--- config.mk ---
export PLATFORM = asap7
export DESIGN_NAME = ej32_fetch_flat
export DESIGN_NICKNAME = d
export VERILOG_FILES = /design/src/rtl/ej32_fetch_if.sv /design/src/rtl/ej32_fetch.sv /design/src/flat_wrapper.sv
export SDC_FILE = /design/constraint.sdc
export NUM_CORES = 1
export LEC_CHECK = 0
export ABC_AREA = 1
export BUFFER_PORTS_ARGS = -buffer_cell BUFx2_ASAP7_75t_R
export CORE_AREA = 1 1 9.1 9.3
export CORNER = WC
export CTS_BUF_LIST = BUFx4_ASAP7_75t_R BUFx8_ASAP7_75t_R BUFx16f_ASAP7_75t_R
export CTS_CLUSTER_DIAMETER = 5
export DETAILED_ROUTE_END_ITERATION = 16
export DIE_AREA = 0 0 10.1 10.3
export GPL_TIMING_DRIVEN = 0
export HOLD_SLACK_MARGIN = 8.0
export PLACE_DENSITY = 0.88
export RECOVER_POWER = 25
export SLEW_MARGIN = 20
export SYNTH_ARGS = -nofsm -noshare
export SYNTH_HDL_FRONTEND = slang
export SYNTH_SLANG_ARGS = --single-unit
--- constraint.sdc ---
# times in ps, capacitances in fF
create_clock -name clk -period 815 [get_ports clk]
set_input_delay 244.5 -clock clk [delete_from_list [all_inputs] [get_ports clk]]
set_output_delay 244.5 -clock clk [all_outputs]
set_load 3 [all_outputs]
--- src/rtl/ej32_fetch_if.sv ---
// Control bus between the eJ32 fetch/phase sequencer and the execution units:
// memory byte in, branch redirect in, instruction pointer and phase state out.
interface ej32_fetch_if #(
  parameter int ASZ = 17,
  parameter int PSZ = 3
);
  logic           stall;
  logic [7:0]     ram_d;
  logic [ASZ-1:0] br_p;
  logic           br_psel;
  logic [ASZ-1:0] p;
  logic [7:0]     code;
  logic [PSZ-1:0] phase;
  logic           fetch;
  logic           ph_last;

  modport master (
    input  stall, ram_d, br_p, br_psel,
    output p, code, phase, fetch, ph_last
  );

  modport slave (
    output stall, ram_d, br_p, br_psel,
    input  p, code, phase, fetch, ph_last
  );
endinterface

--- src/rtl/ej32_fetch.sv ---
// eJ32 instruction fetch and phase sequencer: owns p, latches opcodes and
// steps the per-instruction phase counter, accepting branch redirects.
module ej32_fetch #(
  parameter int ASZ = 17,
  parameter int PSZ = 3
) (
  input  logic         clk,
  input  logic         rst,
  ej32_fetch_if.master ctl
);

  typedef enum logic {S_FETCH = 1'b0, S_EXEC = 1'b1} state_t;

  state_t         r_state, w_state_nxt;
  logic [ASZ-1:0] r_p, w_p_nxt;
  logic [7:0]     r_code, w_code_nxt;
  logic [PSZ-1:0] r_phase, w_phase_nxt;
  logic [1:0]     r_nb, w_nb_nxt;
  logic [PSZ-1:0] r_nlast, w_nlast_nxt;
  logic [ASZ-1:0] w_p_inc;

  // Operand byte count of an opcode.
  function automatic logic [1:0] dec_nb(input logic [7:0] op);
    logic [1:0] nb;
    nb = 2'd0;
    case (op)
      8'h10, 8'h15, 8'h36: nb = 2'd1;
      8'h11, 8'hA8, 8'hB6: nb = 2'd2;
      default: if (op >= 8'h99 && op <= 8'hA7) nb = 2'd2;
    endcase
    return nb;
  endfunction

  // Index of the final phase: max(1, nb + nx) - 1, nx set only for jsr.
  function automatic logic [PSZ-1:0] dec_nlast(input logic [7:0] op);
    logic [2:0] n;
    n = {1'b0, dec_nb(op)} + ((op == 8'hA8) ? 3'd1 : 3'd0);
    return (n == 3'd0) ? '0 : PSZ'(n - 3'd1);
  endfunction

  assign w_p_inc = r_p + ASZ'(1);

  always_ff @(posedge clk or posedge rst) begin
    if (rst) begin
      r_state <= S_FETCH;
      r_p     <= '0;
      r_code  <= 8'h00;
      r_phase <= '0;
      r_nb    <= 2'd0;
      r_nlast <= '0;
    end else begin
      r_state <= w_state_nxt;
      r_p     <= w_p_nxt;
      r_code  <= w_code_nxt;
      r_phase <= w_phase_nxt;
      r_nb    <= w_nb_nxt;
      r_nlast <= w_nlast_nxt;
    end
  end

  always_comb begin
    w_state_nxt = r_state;
    w_p_nxt     = r_p;
    w_code_nxt  = r_code;
    w_phase_nxt = r_phase;
    w_nb_nxt    = r_nb;
    w_nlast_nxt = r_nlast;
    if (!ctl.stall) begin
      case (r_state)
        S_FETCH: begin
          if (ctl.br_psel) begin
            w_p_nxt = ctl.br_p;
          end else begin
            w_code_nxt  = ctl.ram_d;
            w_nb_nxt    = dec_nb(ctl.ram_d);
            w_nlast_nxt = dec_nlast(ctl.ram_d);
            w_p_nxt     = w_p_inc;
            w_phase_nxt = '0;
            w_state_nxt = S_EXEC;
          end
        end
        S_EXEC: begin
          // A redirect aborts the remaining phases and overrides operand increment.
          if (ctl.br_psel) begin
            w_p_nxt     = ctl.br_p;
            w_phase_nxt = '0;
            w_state_nxt = S_FETCH;
          end else begin
            if (r_phase < PSZ'(r_nb)) w_p_nxt = w_p_inc;
            if (r_phase < r_nlast) begin
              w_phase_nxt = r_phase + PSZ'(1);
            end else begin
              w_phase_nxt = '0;
              w_state_nxt = S_FETCH;
            end
          end
        end
        default: w_state_nxt = S_FETCH;
      endcase
    end
  end

  assign ctl.p       = r_p;
  assign ctl.code    = r_code;
  assign ctl.phase   = r_phase;
  assign ctl.fetch   = (r_state == S_FETCH);
  assign ctl.ph_last = (r_state == S_EXEC) && (r_phase == r_nlast);

endmodule
--- src/flat_wrapper.sv ---
// flat-port wrapper written by rule: the top's interface ports become plain ports
module ej32_fetch_flat 
#(
  parameter int ASZ = 17,
  parameter int PSZ = 3
)
  (clk, rst, ctl_stall, ctl_ram_d, ctl_br_p, ctl_br_psel, ctl_p, ctl_code, ctl_phase, ctl_fetch, ctl_ph_last);
  ej32_fetch_if #(.ASZ(ASZ), .PSZ(PSZ)) ctl_i ();
  input  logic clk;
  input  logic rst;
  input wire logic [$bits(ctl_i.stall)-1:0] ctl_stall;
  input wire logic [$bits(ctl_i.ram_d)-1:0] ctl_ram_d;
  input wire logic [$bits(ctl_i.br_p)-1:0] ctl_br_p;
  input wire logic [$bits(ctl_i.br_psel)-1:0] ctl_br_psel;
  output wire logic [$bits(ctl_i.p)-1:0] ctl_p;
  output wire logic [$bits(ctl_i.code)-1:0] ctl_code;
  output wire logic [$bits(ctl_i.phase)-1:0] ctl_phase;
  output wire logic [$bits(ctl_i.fetch)-1:0] ctl_fetch;
  output wire logic [$bits(ctl_i.ph_last)-1:0] ctl_ph_last;
  assign ctl_i.stall = ctl_stall;
  assign ctl_i.ram_d = ctl_ram_d;
  assign ctl_i.br_p = ctl_br_p;
  assign ctl_i.br_psel = ctl_br_psel;
  assign ctl_p = ctl_i.p;
  assign ctl_code = ctl_i.code;
  assign ctl_phase = ctl_i.phase;
  assign ctl_fetch = ctl_i.fetch;
  assign ctl_ph_last = ctl_i.ph_last;
  ej32_fetch #(.ASZ(ASZ), .PSZ(PSZ)) u_core (.clk(clk), .rst(rst), .ctl(ctl_i));
endmodule
==> results of run 1 <==
power by group:
part           internal, mW  switching, mW
clock network        0.0136         0.0121
registers            0.0444        0.00972
logic                0.0307         0.0411
worst max-delay path by stage:
| stage | depth (start not counted) | end | startpoint |
|---|---|---|---|
| after floorplan | 6 | u_core.ctl.p[5] | ctl_br_psel |
| after global placement | 7 | u_core.r_nb[1] | ctl_br_psel |
| after detailed placement | 7 | u_core.r_nb[1] | ctl_br_psel |
| after CTS | 5 | ctl_ph_last | u_core.ctl.phase[1] |
| after global routing | 5 | ctl_ph_last | u_core.ctl.phase[1] |
| final | 5 | ctl_ph_last | u_core.ctl.phase[1] |
layout make-up:
cell class,count,share of cell area (%)
buffer,10,2.89
clock buffer,7,1.82
inverter,50,5.28
multi-input combinational,183,43.7
sequential,33,28.8
tap,60,4.03
tie,33,3.33
timing repair buffer,60,10.1
sequential cells by signal, summed over array words and instances, names as in the netlist:
name	cells
u_core.ctl.code	8
u_core.ctl.p	17
u_core.ctl.phase	3
u_core.r_nb	2
u_core.r_nlast	2
u_core.r_state	1
routing by layer:
metal	part of all wire (%)	track usage, %
M3	50	17.5
M5	5.0	2.94
M2	36	18.3
M4	9.2	2.59
M6	0	0
M7	0	0
cell families (layout without fill, tap and decap cells):
kind of cell	count (synthesis)	in the layout	share of synthesized area, %
xor gates and xnor gates	4	4	1.83
AOI/OAI and AO/OA	80	80	25.2
and+or+nand+nor	99	99	27.1
DFF	33	33	35.7
other	1	33	0.125
buffers and inverters	60	127	10.1
placed cells by master, fill, tap and decap left out:
cell          n
NOR3x1        2
TIEHIx1      33
BUFx6f        1
DFFASRHQNx1  33
OR4x1         1
BUFx8         1
INVx4         2
AO31x2        1
XOR2x2        4
NAND2x1      35
AOI22x1       3
NOR2x1       38
AOI21x1      19
OA21x2        8
INVx1        47
AND2x2        5
BUFx3         5
OAI21x1      29
BUFx12f       2
BUFx4         6
OR2x2         2
OR3x1         1
NOR2x2        2
AND3x1        5
BUFx2        62
INVx2         1
NAND2x2       2
AO21x1       20
NAND3x1       6
worst reg2reg max path: cells and delay by family (launching register included):
kind,cells,stage delay (ps)
AO/OA/AOI/OAI,2,80
AND/OR/NAND/NOR,4,187
flip-flops,1,111
stage by stage:
stage	cells	hold slack, ps	util (%)
after floorplan	309	85.2	-
after global placement	427	89.6	65.1
after detailed placement	429	92.6	65.6
after CTS	436	92.7	66.8
after global routing	436	94.1	66.6
final	436	91.6	66.6
==> impl_metrics.toml, run 1 <==
[sta]
period_needed_ps = 596
fin_ws_ps = 219
period_share_pct = 73.1
finalHoldViolCount = 0
slew_viol_final = 0
worst_pin_slew_ps = 128
slew_headroom_pct = 59.9
finalSetupViolCount = 0
tns_ps = 0
skew_ps = 4.84
rsz0062_at_grt = "false"
fmax_ghz = 1.68

[synthesis]
synthFlopType = "DFFASRHQNx1"
synthCells = 277
synth-async-reset-ratio_pct = 100
syn_area_per_cell_sq_um = 0.127
synth_top_cells_by_area = "DFFASRHQNx1 36%, OAI21x1 9.6%, NOR2x1 9.5%"
seq_area_frac_synth_pct = 35.7
yosysWarnings = 1
yosysUniqueCellTypes = 27
synth_top_cell_by_area = "DFFASRHQNx1"
synth_seq_cells = 33
netlist_area_sq_um = 35.1
yosysMostFrequentCell = "INVx1"
synthTopCellsByCount = "47 x INVx1, 38 x NOR2x1, 35 x NAND2x1"
synth_top_area_share_pct = 35.7

[detailed_routing]
wire_per_inst_um = 1.57
wl_m3_um = 342
first_iter_violations = 32
drt-m2-wl_um = 245
routed_wl_um = 685
num_vias = 2628
routed_via_density = 6.03
drc = 0
drtAntennaViolNets = 0
firstDrtPassIters = 4
wl_m4_um = 63

[finish]
multi_input_area_sq_um = 19.0
drive_above_1_share_pct = 27.7
fin_area_sq_um = 43.4
num-nets-final = 405
syn2layout_area_growth_pct = 23.7
fill_cells = 372
register_area_sq_um = 12.5
num_antenna_cells = 0

[global_route]
grt_max_degree = 14
grt_util_all_layers_pct = 8.48
grt_pass1_wl_um = 1160
grt_overflow = 0
grt_pass1_vias = 2594

[clock_network]
cts_buffer_depth = 2
hold_buffers = 0
clk_latency_ps = 77
cts_root_buf = "BUFx4"
path_clk_slew_ps = 31
cts.sinks = 33
cts_tree = "done"
post-cts-setup-buffers = 0
post_cts_resized = 0
htreeDepth = 2
numCtsBuffers = 5

[placement]
routabilityCongestion = 0.543
dp_slack_ps = 254
post_dp_cell_area_sq_um = 42.7
port_buffers = 58
hpwl_um = 555

[die]
die_w_um = 10.1
core_sq_um = 65.2
die_h_um = 10.3
start_util_pct = 53.8
die_area_sq_um = 104
io_pins = 59
rows = 30

[setup_path]
worstReg2RegEnd = "u_core.ctl.p[13]"
rr_worst_depth = 6
reg2reg_slack_ps = 407
r2r-start = "u_core.ctl.p[0]"
critPathArrivalTime_ps = 351
path_cells = "INVx4 > AO21x1 > INVx1 > AND3x1 > BUFx2"
worstPathRequired_ps = 571
cp_num_buf_inv = 3
cp_top_family = "flip-flops"
end_kind = "primary output"
path_max_fanout = 4
max_stage_delay_ps = 119
start_kind = "flip-flop"
crit_slowest_cell = "DFFASRHQNx1"
path_class = "flip-flop to primary output"

[run]
cap_violations = 0

[pwr]
powerDensity_nw_per_um2 = 3500
leakagePower_nw = 387
peakVddDrop_v = 0.000993
finalPower_uw = 152

[min_path]
holdPathEnd = "u_core.ctl.p[13]"
hp-class = "flip-flop to flip-flop"
hp-start = "u_core.ctl.p[13]"
min_path_cells = 1

[status]
outcome = "finished, final reports clean"
No activity file was read; power rests on OpenSTA's default activity.
==> inputs of run 2 (changes only) <==
Settings changed: CORE_AREA 1 1 9.1 9.3 to 1 1 9.5 9.7, DIE_AREA 0 0 10.1 10.3 to 0 0 10.5 10.7, PLACE_DENSITY 0.88 to 0.85.
Clock period 815 ps to 490 ps, I/O delays scaled along.
==> impl_metrics.toml, run 2 (synthesis results as in run 1) <==
[setup_path]
worstPathRequired_ps = 343
end_kind = "primary output"
r2r-start = "u_core.ctl.phase[1]"
worstReg2RegEnd = "u_core.ctl.p[9]"
cp_num_buf_inv = 3
critPathArrivalTime_ps = 332
path_cells = "INVx4 > AO21x1 > INVx1 > AND3x1 > BUFx3"
crit_slowest_cell = "DFFASRHQNx1"
path_class = "flip-flop to primary output"
reg2reg_slack_ps = 50
rr_worst_depth = 10
max_stage_delay_ps = 115
start_kind = "flip-flop"
cp_top_family = "flip-flops"
path_max_fanout = 3

[global_route]
grt_max_degree = 14
grt_util_all_layers_pct = 8.21
grt_pass1_vias = 2633
grt_pass1_wl_um = 1180
grt_overflow = 0

[clock_network]
cts.sinks = 33
cts_root_buf = "BUFx4"
htreeDepth = 2
cts_tree = "done"
numCtsBuffers = 5
path_clk_slew_ps = 28
cts_buffer_depth = 2
clk_latency_ps = 78

[finish]
drive_above_1_share_pct = 29.0
syn2layout_area_growth_pct = 25.2
num-nets-final = 411
largest_reg_flops = 17
layout_commonest_cell = "BUFx2"
final_cell_mix = "67 x BUFx2, 47 x INVx1, 38 x NOR2x1"
num_antenna_cells = 0

[sta]
slew_viol_final = 0
finalSetupViolCount = 0
finalHoldViolCount = 0
worst_pin_slew_ps = 118
holdWs_ps = 80.7
slew_headroom_pct = 63.1
rsz0062_at_grt = "true"
fmax_ghz = 2.09
period_needed_ps = 479
period_share_pct = 97.8
skew_ps = 5.53

[die]
die_area_sq_um = 112
io_pins = 59
die_h_um = 10.7
core_sq_um = 70.5
start_util_pct = 49.7
die_w_um = 10.5
rows = 31

[pwr]
pwr-share-comb_pct = 48.3
powerDensity_nw_per_um2 = 5860
intPower_uw = 151
p_seq_share_pct = 35.0
peakVddDrop_v = 0.00146
clkPwrFrac_pct = 16.7
switching_share_pct = 41.3
netSwitchingPower_uw = 106
finalPower_uw = 257
leakagePower_nw = 396

[detailed_routing]
num_vias = 2644
wire_per_inst_um = 1.60
routed_via_density = 5.94
drc = 0
drtAntennaViolNets = 0
routed_wl_um = 712
first_iter_violations = 26
firstDrtPassIters = 4

[status]
outcome = "finished, final reports clean"

[placement]
routabilityCongestion = 0.520
hpwl_um = 573
port_buffers = 58

[run]
cap_violations = 0

[min_path]
holdPathEnd = "u_core.r_state"
hp-class = "primary input to flip-flop"
min_path_cells = 2
hp-start = "ctl_stall"
==> run 2: changes by cell type in the layout (fill, tap and decap cells not counted), sizes merged <==
cell,delta
BUF,+7
==> run 2: stage by stage <==
step | worst slack (ps) | area, sq um | util (%) | TNS (ps) | instances
after floorplan | 93.6 | 36.5 | - | 0 | 309
after global placement | 29.3 | 42.5 | 60.3 | 0 | 429
after detailed placement | 29.8 | 42.8 | 60.7 | 0 | 431
after CTS | 4.31 | 43.8 | 62.2 | 0 | 442
after global routing | -0.417 | 43.9 | 62.3 | -0.417 | 445
final | 10.9 | 43.9 | 62.3 | 0 | 445
==> run 2: power groups by stage <==
stage	clock, mW	sequential (mW)	combinational (mW)
after floorplan	0	0.0901	0.0922
after global placement	0	0.0915	0.118
after detailed placement	0	0.0920	0.120
after CTS	0.0438	0.0901	0.123
after global routing	0.0458	0.0913	0.130
final	0.0430	0.0900	0.124
==> run 2: metal layers <==
layer | global-route usage [%] | wire length [um]
M2 | 17.4 | 259
M3 | 17.2 | 354
M4 | 2.42 | 62
M5 | 2.83 | 35
M6 | 0 | 0
M7 | 0 | 0
==> run 2: worst register-to-register path, stage by stage (launching register included) <==
cell and delay (ps):
DFFASRHQNx1 115, INVx4 19, BUFx2 31, BUFx2 33, AO21x1 37, OAI21x1 41, NAND2x2 40, INVx4 22
BUFx12f 33, OAI21x1 22, OAI21x1 20
==> run 2: what timing repair did <==
action	4_1_cts	5_1_grt
hold buffers	0	0
hold endpoints to repair	0	0
gates cloned	0	0
endpoints found under the setup margin	1	1
gates resized for setup	0	1
setup buffers	3	3
==> run 2: final cells by class <==
cell class | count | area, sq um
Buffer | 10 | 1.25
Clock buffer | 8 | 0.816
Fill cell | 384 | 26.6
Inverter | 50 | 2.29
Multi-Input combinational cell | 183 | 19.0
Sequential cell | 33 | 12.5
Tap cell | 62 | 1.81
Tie cell | 33 | 1.44
Timing Repair Buffer | 66 | 4.83
==> run 2: worst max-delay path by stage <==
stage | from | slack, ps | cells past startpoint | to
4_1_cts | u_core.ctl.phase[1] | 4 | 5 | ctl_ph_last
3_5_place_dp | ctl_br_psel | 30 | 7 | u_core.ctl.p[5]
5_1_grt | u_core.ctl.phase[1] | -0.4 | 5 | ctl_ph_last
6_report | u_core.ctl.phase[1] | 11 | 5 | ctl_ph_last
2_1_floorplan | ctl_br_psel | 94 | 6 | u_core.ctl.p[5]
3_3_place_gp | ctl_br_psel | 29 | 7 | u_core.r_nb[1]
